[src/rtl/wb_master_bridge_if.sv]
// Wishbone classic bus bundle shared by the master bridge and its slaves.
// Latency: none, plain wires between the two sides.
// Backpressure: carried by the slave's ack/err/rty terminations.
interface wb_bus_t #(
    parameter int unsigned AW = 32,
    parameter int unsigned DW = 32
) ();
    logic            wb_cyc;
    logic            wb_stb;
    logic            wb_we;
    logic [AW-1:0]   wb_adr;
    logic [DW-1:0]   wb_dat_ms;
    logic [DW/8-1:0] wb_sel;
    logic [DW-1:0]   wb_dat_sm;
    logic            wb_ack;
    logic            wb_err;
    logic            wb_rty;

    modport master (
        output wb_cyc, wb_stb, wb_we, wb_adr, wb_dat_ms, wb_sel,
        input  wb_dat_sm, wb_ack, wb_err, wb_rty
    );

    modport slave (
        input  wb_cyc, wb_stb, wb_we, wb_adr, wb_dat_ms, wb_sel,
        output wb_dat_sm, wb_ack, wb_err, wb_rty
    );
endinterface

[src/rtl/wb_master_bridge.sv]
// Single-outstanding Wishbone master: valid/ready request in, one response pulse out.
// Latency: accept T, cyc T+1, 1-cycle-ack slave -> rsp_valid T+3, next accept T+4.
// Backpressure: req_ready_o only in IDLE; rty backs off one cycle, bounded retry and timeout.
module wb_master_bridge #(
    parameter int unsigned ADDR_WIDTH = 32,
    parameter int unsigned DATA_WIDTH = 32,
    parameter int unsigned MAX_RETRY  = 3,
    parameter int unsigned TIMEOUT    = 256
) (
    input  logic                    clk,
    input  logic                    rstn_i,
    input  logic                    req_valid_i,
    output logic                    req_ready_o,
    input  logic [ADDR_WIDTH-1:0]   req_addr_i,
    input  logic                    req_we_i,
    input  logic [DATA_WIDTH-1:0]   req_wdata_i,
    input  logic [DATA_WIDTH/8-1:0] req_be_i,
    output logic                    rsp_valid_o,
    output logic [DATA_WIDTH-1:0]   rsp_rdata_o,
    output logic                    rsp_err_o,
    output logic                    busy_o,
    wb_bus_t.master                 wb_bus
);
    // retry counter must hold 0..MAX_RETRY; keep at least one bit when retry is disabled
    localparam int unsigned RW = (MAX_RETRY < 1) ? 1 : $clog2(MAX_RETRY + 1);
    localparam int unsigned TW = $clog2(TIMEOUT);
    localparam logic [RW-1:0] RETRY_LAST = RW'(MAX_RETRY);
    localparam logic [TW-1:0] TO_LAST    = TW'(TIMEOUT - 1);

    typedef enum logic [1:0] {IDLE, BUS, BACKOFF, RESP} state_t;

    state_t                  r_state;
    state_t                  w_next;
    logic                    r_ready;
    logic                    r_cyc;
    logic                    r_we;
    logic [ADDR_WIDTH-1:0]   r_adr;
    logic [DATA_WIDTH-1:0]   r_dat;
    logic [DATA_WIDTH/8-1:0] r_sel;
    logic [RW-1:0]           r_retry_cnt;
    logic [TW-1:0]           r_to_cnt;
    logic [DATA_WIDTH-1:0]   r_rdata;
    logic                    r_err;

    logic w_accept;
    logic w_done;
    logic w_done_err;
    logic w_retry;
    logic w_cap;
    logic w_ack;
    logic w_err;
    logic w_rty;

    // terminations only count while a cycle is actually on the bus
    assign w_ack = wb_bus.wb_ack & r_cyc;
    assign w_err = wb_bus.wb_err & r_cyc;
    assign w_rty = wb_bus.wb_rty & r_cyc;

    // state register
    always_ff @(posedge clk or negedge rstn_i) begin
        if (!rstn_i) r_state <= IDLE;
        else         r_state <= w_next;
    end

    // next state and per-cycle decisions; priority err > ack > rty > timeout
    always_comb begin
        w_next     = r_state;
        w_accept   = 1'b0;
        w_done     = 1'b0;
        w_done_err = 1'b0;
        w_retry    = 1'b0;
        w_cap      = 1'b0;
        case (r_state)
            IDLE: begin
                if (req_valid_i && r_ready) begin
                    w_accept = 1'b1;
                    w_next   = BUS;
                end
            end
            BUS: begin
                if (w_err) begin
                    w_done     = 1'b1;
                    w_done_err = 1'b1;
                end else if (w_ack) begin
                    w_done = 1'b1;
                    w_cap  = ~r_we;
                end else if (w_rty) begin
                    if (r_retry_cnt < RETRY_LAST) begin
                        w_retry = 1'b1;
                        w_next  = BACKOFF;
                    end else begin
                        w_done     = 1'b1;
                        w_done_err = 1'b1;
                    end
                end else if (r_to_cnt == TO_LAST) begin
                    w_done     = 1'b1;
                    w_done_err = 1'b1;
                end
                if (w_done) w_next = RESP;
            end
            BACKOFF: w_next = BUS;
            RESP:    w_next = IDLE;
            default: w_next = IDLE;
        endcase
    end

    // ready is registered so it stays low through reset and the RESP cycle
    always_ff @(posedge clk or negedge rstn_i) begin
        if (!rstn_i) r_ready <= 1'b0;
        else         r_ready <= (w_next == IDLE);
    end

    // bus-side registers: cyc follows BUS occupancy, fields latched on accept
    always_ff @(posedge clk or negedge rstn_i) begin
        if (!rstn_i) begin
            r_cyc <= 1'b0;
            r_we  <= 1'b0;
            r_adr <= '0;
            r_dat <= '0;
            r_sel <= '0;
        end else begin
            r_cyc <= (w_next == BUS);
            if (w_accept) begin
                r_we  <= req_we_i;
                r_adr <= req_addr_i;
                r_dat <= req_wdata_i;
                r_sel <= req_be_i;
            end
        end
    end

    // retry and no-response counters; to_cnt restarts for every attempt and saturates
    always_ff @(posedge clk or negedge rstn_i) begin
        if (!rstn_i) begin
            r_retry_cnt <= '0;
            r_to_cnt    <= '0;
        end else begin
            if (w_accept)     r_retry_cnt <= '0;
            else if (w_retry) r_retry_cnt <= r_retry_cnt + RW'(1);

            if (w_accept || w_retry || r_state == BACKOFF)
                r_to_cnt <= '0;
            else if (r_state == BUS && !w_done && r_to_cnt != TO_LAST)
                r_to_cnt <= r_to_cnt + TW'(1);
        end
    end

    // response payload; read data only moves on a successful read
    always_ff @(posedge clk or negedge rstn_i) begin
        if (!rstn_i) begin
            r_rdata <= '0;
            r_err   <= 1'b0;
        end else begin
            if (w_cap)  r_rdata <= wb_bus.wb_dat_sm;
            if (w_done) r_err   <= w_done_err;
        end
    end

    assign req_ready_o      = r_ready;
    assign rsp_valid_o      = (r_state == RESP);
    assign rsp_err_o        = (r_state == RESP) & r_err;
    assign rsp_rdata_o      = r_rdata;
    assign busy_o           = (r_state != IDLE);
    assign wb_bus.wb_cyc    = r_cyc;
    assign wb_bus.wb_stb    = r_cyc;
    assign wb_bus.wb_we     = r_we;
    assign wb_bus.wb_adr    = r_adr;
    assign wb_bus.wb_dat_ms = r_dat;
    assign wb_bus.wb_sel    = r_sel;
endmodule
[src/flat_wrapper.sv]
// flat-port wrapper written by rule: the top's interface ports become plain ports
module wb_master_bridge_flat 
#(
    parameter int unsigned ADDR_WIDTH = 32,
    parameter int unsigned DATA_WIDTH = 32,
    parameter int unsigned MAX_RETRY  = 3,
    parameter int unsigned TIMEOUT    = 256
)
  (clk, rstn_i, req_valid_i, req_ready_o, req_addr_i, req_we_i, req_wdata_i, req_be_i, rsp_valid_o, rsp_rdata_o, rsp_err_o, busy_o, wb_bus_wb_cyc, wb_bus_wb_stb, wb_bus_wb_we, wb_bus_wb_adr, wb_bus_wb_dat_ms, wb_bus_wb_sel, wb_bus_wb_dat_sm, wb_bus_wb_ack, wb_bus_wb_err, wb_bus_wb_rty);
  wb_bus_t wb_bus_i ();
  input  logic clk;
  input  logic rstn_i;
  input  logic req_valid_i;
  output logic req_ready_o;
  input  logic [ADDR_WIDTH-1:0] req_addr_i;
  input  logic req_we_i;
  input  logic [DATA_WIDTH-1:0] req_wdata_i;
  input  logic [DATA_WIDTH/8-1:0] req_be_i;
  output logic rsp_valid_o;
  output logic [DATA_WIDTH-1:0] rsp_rdata_o;
  output logic rsp_err_o;
  output logic busy_o;
  output wire logic [$bits(wb_bus_i.wb_cyc)-1:0] wb_bus_wb_cyc;
  output wire logic [$bits(wb_bus_i.wb_stb)-1:0] wb_bus_wb_stb;
  output wire logic [$bits(wb_bus_i.wb_we)-1:0] wb_bus_wb_we;
  output wire logic [$bits(wb_bus_i.wb_adr)-1:0] wb_bus_wb_adr;
  output wire logic [$bits(wb_bus_i.wb_dat_ms)-1:0] wb_bus_wb_dat_ms;
  output wire logic [$bits(wb_bus_i.wb_sel)-1:0] wb_bus_wb_sel;
  input wire logic [$bits(wb_bus_i.wb_dat_sm)-1:0] wb_bus_wb_dat_sm;
  input wire logic [$bits(wb_bus_i.wb_ack)-1:0] wb_bus_wb_ack;
  input wire logic [$bits(wb_bus_i.wb_err)-1:0] wb_bus_wb_err;
  input wire logic [$bits(wb_bus_i.wb_rty)-1:0] wb_bus_wb_rty;
  assign wb_bus_wb_cyc = wb_bus_i.wb_cyc;
  assign wb_bus_wb_stb = wb_bus_i.wb_stb;
  assign wb_bus_wb_we = wb_bus_i.wb_we;
  assign wb_bus_wb_adr = wb_bus_i.wb_adr;
  assign wb_bus_wb_dat_ms = wb_bus_i.wb_dat_ms;
  assign wb_bus_wb_sel = wb_bus_i.wb_sel;
  assign wb_bus_i.wb_dat_sm = wb_bus_wb_dat_sm;
  assign wb_bus_i.wb_ack = wb_bus_wb_ack;
  assign wb_bus_i.wb_err = wb_bus_wb_err;
  assign wb_bus_i.wb_rty = wb_bus_wb_rty;
  wb_master_bridge #(.ADDR_WIDTH(ADDR_WIDTH), .DATA_WIDTH(DATA_WIDTH), .MAX_RETRY(MAX_RETRY), .TIMEOUT(TIMEOUT)) u_core (.clk(clk), .rstn_i(rstn_i), .req_valid_i(req_valid_i), .req_ready_o(req_ready_o), .req_addr_i(req_addr_i), .req_we_i(req_we_i), .req_wdata_i(req_wdata_i), .req_be_i(req_be_i), .rsp_valid_o(rsp_valid_o), .rsp_rdata_o(rsp_rdata_o), .rsp_err_o(rsp_err_o), .busy_o(busy_o), .wb_bus(wb_bus_i));
endmodule
[config.mk]
export PLATFORM = asap7
export DESIGN_NAME = wb_master_bridge_flat
export DESIGN_NICKNAME = d
export VERILOG_FILES = /design/src/rtl/wb_master_bridge_if.sv /design/src/rtl/wb_master_bridge.sv /design/src/flat_wrapper.sv
export SDC_FILE = /design/constraint.sdc
export NUM_CORES = 1
export LEC_CHECK = 0
export ABC_AREA = 1
export BUFFER_PORTS_ARGS = -buffer_cell BUFx2_ASAP7_75t_R
export CAP_MARGIN = 20
export CORE_ASPECT_RATIO = 2
export CORE_MARGIN = 2
export CORE_UTILIZATION = 35
export CORNER = BC
export CTS_CLUSTER_SIZE = 14
export DETAILED_ROUTE_END_ITERATION = 10
export GPL_TIMING_DRIVEN = 1
export PLACE_DENSITY = 0.72
export SLEW_MARGIN = 20
export SYNTH_ARGS = -nofsm -noshare
export SYNTH_HDL_FRONTEND = slang
export SYNTH_SLANG_ARGS = --single-unit
[constraint.sdc]
# times in ps, capacitances in fF
create_clock -name clk -period 190 [get_ports clk]
set_input_delay 47.5 -clock clk [delete_from_list [all_inputs] [get_ports clk]]
set_output_delay 47.5 -clock clk [all_outputs]
set_load 1 [all_outputs]
==> out/metrics.cfg, run 1 <==
[placement]
dp_slack_ps=2.229
port_buffers=213
place.gp.congestion=0.5412
dpl.hpwl_um=1649
placed_cells=1036

[sta]
min_period_over_period=1.086
drv_slew=0
finalCriticalPeriod_ps=206.3
clock_skew_ps=3.496
tightestPinTransition_ps=78.58
hold_viol=0
setup_viol=86
maxSlewHeadroom=0.7544
rsz0062_at_grt=true
layout_setup_ws_ps=-16.27
fmax_ghz=4.848

[global_route]
grt_util_m4=0.03396
grt.total_usage=0.06889
busiest_layer=M3
grt_first_pass_wirelength_um=3224
m2_usage=0.1219
grt_max_degree=55
grt_pass1_vias=6251
grtUsagem3=0.1412
grt-ovfl-total=0

[cells_and_area]
multi_input_area_sq_um=29.50
area_growth_pct=59.52
diodes=0
fill_cells=1075
final_common_cell=BUFx2
regArea_sq_um=43.97
finalNonFillerCells=1209
drive_gt1_frac=0.4919
fin_nets=1147
layout_common_cells=303 x BUFx2, 116 x DFFASRHQNx1, 116 x TIEHIx1

[critical_path]
r2r_setup_slack_ps=-12
path_max_fanout=3
required_ps=143
reg2reg_to=u_core.rsp_rdata_o[19]$_DFFE_PN0P_
worstRegToRegCells=9
end_kind=output port
crit_type=register to output port
startpoint_type=register
rr_startpoint=u_core.r_state[1]$_DFF_PN0_
crit_arrival_ps=159

[synthesis]
synth_area_sq_um=79.34
async_reset_ff_frac=1.000
postSynthCellCount=545
synth_area_per_cell_sq_um=0.1456
synth_ff_type=DFFASRHQNx1
synth_warnings=1
ys_seq_area_frac=0.5542
ys_ff_latch=116
yosysUniqueCellTypes=25

[floorplanning]
ios=214
dieArea_sq_um=370.4
coreArea_sq_um=222.9
die_w_um=14.65
num_rows=78
start_util=0.3560
die_h_um=25.29

[worst_hold_path]
hold_path.class=input pin to async pin

[clock_network]
htreeDepth=4
path_clk_slew_ps=11
cts_tree=done
clock_latency_ps=62
cts_buffer_depth=2
cts_buffers=17
root_buffer=BUFx4
clkSinkCount=116

[routing]
dr.pass1.iters=4
vias_per_cell=5.369
dr_total_vias=6491
detail-route-antenna-nets=0
post_drt_wl_per_cell_um=1.887
drcViolationCount=0
drtIter0Drc=108
drt-total-wl_um=2281

[job]
max_cap_violations=0

[power_and_ir_drop]
power.density_nw_per_um2=45840
leakage_uw=0.06839
ir_drop_mv=16.61

[status]
violations=setup timing
status=finished with violations

## metal layers
| layer | vias to the layer above | routed length [um] |
|---|---|---|
| M1 | 2514 | - |
| M2 | 3411 | 696 |
| M3 | 429 | 1153 |
| M4 | 137 | 258 |
| M5 | 0 | 173 |
| M6 | 0 | 0 |
| M7 | - | 0 |
## registers in the layout, indices dropped and copies added (netlist names)
register	cells
u_core.r_err	1
u_core.r_retry_cnt	2
u_core.r_state	2
u_core.r_to_cnt	8
u_core.req_ready_o	1
u_core.rsp_rdata_o	32
u_core.wb_bus.wb_adr	32
u_core.wb_bus.wb_cyc	1
u_core.wb_bus.wb_dat_ms	32
u_core.wb_bus.wb_sel	4
u_core.wb_bus.wb_we	1
## how the worst max path moves through the flow
stage                     slack [ps]                                  to                        start  cells past startpoint
after floorplan                    8  u_core.rsp_rdata_o[10]$_DFFE_PN0P_  u_core.r_state[1]$_DFF_PN0_                      8
after global placement             4  u_core.rsp_rdata_o[27]$_DFFE_PN0P_                wb_bus_wb_ack                      6
after detailed placement           2  u_core.rsp_rdata_o[29]$_DFFE_PN0P_                wb_bus_wb_ack                      6
after CTS                        -19                           rsp_err_o  u_core.r_state[0]$_DFF_PN0_                      4
after global routing             -24                           rsp_err_o  u_core.r_state[1]$_DFF_PN0_                      4
final                            -16                           rsp_err_o  u_core.r_state[1]$_DFF_PN0_                      4
## cells in the mapped netlist (4+ instances only)
cell,count,area [sq um]
OA21x2,33,3.368
NOR2x2,4,0.5832
INVx1,115,5.030
DFFASRHQNx1,116,43.97
OAI21x1,13,1.516
INVx2,4,0.2333
NAND2x1,48,4.199
NOR2x1,80,6.998
AO21x1,74,6.474
AND2x2,5,0.4374
NAND3x1,6,0.9623
BUFx2,12,0.8748
AOI21x1,9,1.050
BUFx3,4,0.3499
## power breakdown
| group | switching, uW | internal (uW) | leakage, uW | total [uW] |
|---|---|---|---|---|
| Combinational | 1250 | 1580 | 0.0506 | 2830 |
| Clock | 441 | 550 | 0.00421 | 992 |
| Sequential | 401 | 1580 | 0.0136 | 1980 |
| Total | 2090 | 3710 | 0.0684 | 5800 |
## timing repair
action | 4_1_cts | 5_1_grt
hold buffers | 102 | 1
resized for setup | 5 | 95
pin swaps | 1 | 17
setup buffers | 5 | 20
hold endpoints to repair | 118 | 1
gates cloned | 0 | 13
endpoints found under the setup margin | 4 | 102
## worst max-delay path, cell delays in order, from the launching register on
cell and delay [ps]:
DFFASRHQNx1 43, BUFx3 18, NOR2x2 9, AND2x2 15, BUFx3 13
## logic make-up (layout without fill, tap and decap cells)
kind of cell | Yosys count | after routing | synth area share
simple gates | 147 | 147 | 0.1729
other cells | 1 | 116 | 0.0005513
xor+xnor | 4 | 4 | 0.008085
compound gates | 131 | 131 | 0.1604
flops | 116 | 116 | 0.5542
buf+inv | 146 | 539 | 0.1038
## area by class of cell
type	count	area share
inverter	121	0.04343
timing repair buffer	386	0.2613
clock buffer	18	0.02719
tie	116	0.04009
multi-input combinational	282	0.2330
tap	156	0.03594
sequential	116	0.3474
clock inverter	14	0.01163
## through the flow
| step | power [uW] | TNS (ps) | area [sq um] | hold slack (ps) | utilization |
|---|---|---|---|---|---|
| after CTS | 5403 | -44.26 | 118.4 | 1.794 | 0.5314 |
| after floorplan | 3493 | 0 | 84.37 | 30.60 | - |
| after global placement | 4280 | 0 | 105.5 | 45.26 | 0.4731 |
| after global routing | 6027 | -1158 | 126.6 | 4.488 | 0.5678 |
| after detailed placement | 4304 | 0 | 105.5 | 45.26 | 0.4731 |
| final | 5802 | -538.8 | 126.6 | 7.745 | 0.5678 |
No activity file was read; power rests on OpenSTA's default activity.
==> run 2: changes to the inputs <==
--- a/config.mk
+++ b/config.mk
@@ -16,6 +16,7 @@
 export DETAILED_ROUTE_END_ITERATION = 10
 export GPL_TIMING_DRIVEN = 1
 export PLACE_DENSITY = 0.72
+export SKIP_CTS_REPAIR_TIMING = 1
 export SLEW_MARGIN = 20
 export SYNTH_ARGS = -nofsm -noshare
 export SYNTH_HDL_FRONTEND = slang
==> run 2 against run 1 <==
Against the previous run: the flow still finishes with violations (setup timing); worst setup slack worse by 2.5 ps; sequential power hardly changed; maximum frequency is 1.2% lower; hold slack better by 1.1 ps; via count is 1.5% lower; clock skew hardly changed; power is 2.5% lower.
==> out/metrics.cfg, run 2 (synthesis gave the netlist of run 1 again) <==
[placement]
dpl.hpwl_um=1649  ; unchanged
place.gp.congestion=0.5412  ; unchanged
port_buffers=213  ; unchanged

[floorplanning]
num_rows=78  ; unchanged
die_w_um=14.65  ; unchanged
ios=214  ; unchanged
start_util=0.3560  ; unchanged
coreArea_sq_um=222.9  ; unchanged
die_h_um=25.29  ; unchanged
dieArea_sq_um=370.4  ; unchanged

[clock_network]
clock_latency_ps=62  ; about the same
root_buffer=BUFx4
cts_buffers=17  ; unchanged
cts_buffer_depth=2  ; unchanged
path_clk_slew_ps=11  ; about the same
clkSinkCount=116  ; unchanged
htreeDepth=4  ; unchanged
cts_tree=done

[routing]
drcViolationCount=0  ; unchanged
post_drt_wl_per_cell_um=1.845  ; -2.2%
vias_per_cell=5.323  ; -0.85%
dr_total_vias=6393  ; -1.5%
dr.pass1.iters=4  ; unchanged
drt-total-wl_um=2216  ; -2.8%
drtIter0Drc=131  ; +21%
detail-route-antenna-nets=0  ; unchanged

[critical_path]
end_kind=output port
required_ps=143  ; about the same
crit_arrival_ps=161  ; +3 ps
startpoint_type=register
path_max_fanout=3  ; unchanged
crit_type=register to output port

[global_route]
grt.total_usage=0.06601  ; -0.002886
grt-ovfl-total=0  ; unchanged
grt_first_pass_wirelength_um=3022  ; -6.3%
grt_max_degree=55  ; unchanged
grt_pass1_vias=5595  ; -10%

[sta]
fmax_ghz=4.789  ; -1.2%
finalCriticalPeriod_ps=208.8  ; +2.540 ps
layout_setup_ws_ps=-18.81  ; -2.540 ps
tightestPinTransition_ps=81.15  ; +2.567 ps
maxSlewHeadroom=0.7464  ; -0.008022
clock_skew_ps=3.488  ; -0.008020 ps
setup_viol=68  ; -21%
drv_slew=0  ; unchanged
min_period_over_period=1.099  ; +0.01337
hold_viol=0  ; unchanged
holdWs_ps=8.845  ; +1.100 ps
rsz0062_at_grt=true

[cells_and_area]
diodes=0  ; unchanged
area_growth_pct=56.19
drive_gt1_frac=0.4689  ; -0.02303
final_util=0.5560  ; -0.01184
layout_common_cells=306 x BUFx2, 116 x DFFASRHQNx1, 116 x TIEHIx1
fin_nets=1139  ; -0.70%
final_common_cell=BUFx2

[status]
violations=setup timing
status=finished with violations

[power_and_ir_drop]
ir_drop_mv=16.21  ; -2.4%
power.density_nw_per_um2=45640  ; -0.44%
leakage_uw=0.06511  ; -4.8%

[worst_hold_path]
hold_path.class=input pin to async pin

[job]
max_cap_violations=0  ; unchanged

-- run 2: critical path, stage by stage, from the launching register on --
cell	delay, ps
DFFASRHQNx1	45
BUFx3	20
AND2x2	16
INVx2	6
BUFx3	12
-- run 2: through the flow --
| step | setup WS, ps | instance area [sq um] | TNS (ps) | power [uW] | cells |
|---|---|---|---|---|---|
| finish | -18.81 | 123.9 | -302.8 | 5656 | 1201 |
| global route | -27.21 | 123.9 | -917.2 | 5877 | 1201 |
| CTS | -28.81 | 110.4 | -73.13 | 5308 | 1068 |
| detailed placement | 2.229 | 105.5 | 0 | 4304 | 1036 |
| global placement | 4.103 | 105.5 | 0 | 4280 | 1036 |
| floorplan | 8.425 | 84.37 | 0 | 3493 | 660 |
-- run 2: metal layers --
metal | up-vias | part of all wire | global-route usage | routed length (um)
M1 | 2498 | - | - | -
M2 | 3347 | 0.31 | 0.1108 | 690
M3 | 417 | 0.50 | 0.1239 | 1104
M4 | 131 | 0.11 | 0.04015 | 241
M5 | 0 | 0.081 | 0.05367 | 179
M6 | 0 | 0 | 0 | 0
M7 | - | 0 | 0 | 0
-- run 2: final cells by class --
type / count / area (sq um)
Clock buffer: 18 / 3.441
Clock inverter: 14 / 1.473
Fill cell: 1112 / 98.97
Inverter: 121 / 5.468
Multi-Input combinational cell: 282 / 28.45
Sequential cell: 116 / 43.97
Tap cell: 156 / 4.549
Tie cell: 116 / 5.074
Timing Repair Buffer: 378 / 31.51
-- run 2: final timing paths --
| kind | from | endpoint | slack [ps] | cells past startpoint |
|---|---|---|---|---|
| setup / recovery | u_core.r_state[1]$_DFF_PN0_ | busy_o | -19 | 4 |
| hold reg to reg | u_core.r_err$_DFFE_PN0P_ | u_core.r_err$_DFFE_PN0P_ | 46 | 3 |
| max in group asynchronous | rstn_i | u_core.wb_bus.wb_adr[19]$_DFFE_PN0P_ | 111 | 3 |
| min in group clk | req_addr_i[27] | u_core.wb_bus.wb_adr[27]$_DFFE_PN0P_ | 9 | 3 |
| setup reg to reg | u_core.r_state[0]$_DFF_PN0_ | u_core.rsp_rdata_o[30]$_DFFE_PN0P_ | -10 | 8 |
| hold / removal | rstn_i | u_core.wb_bus.wb_dat_ms[12]$_DFFE_PN0P_ | 9 | 2 |
-- run 2: report_power, final --
group	switching (uW)	total, uW	internal, uW
combinational	1210	2710	1500
sequential	371	1950	1580
clock	442	992	550
total	2020	5660	3630
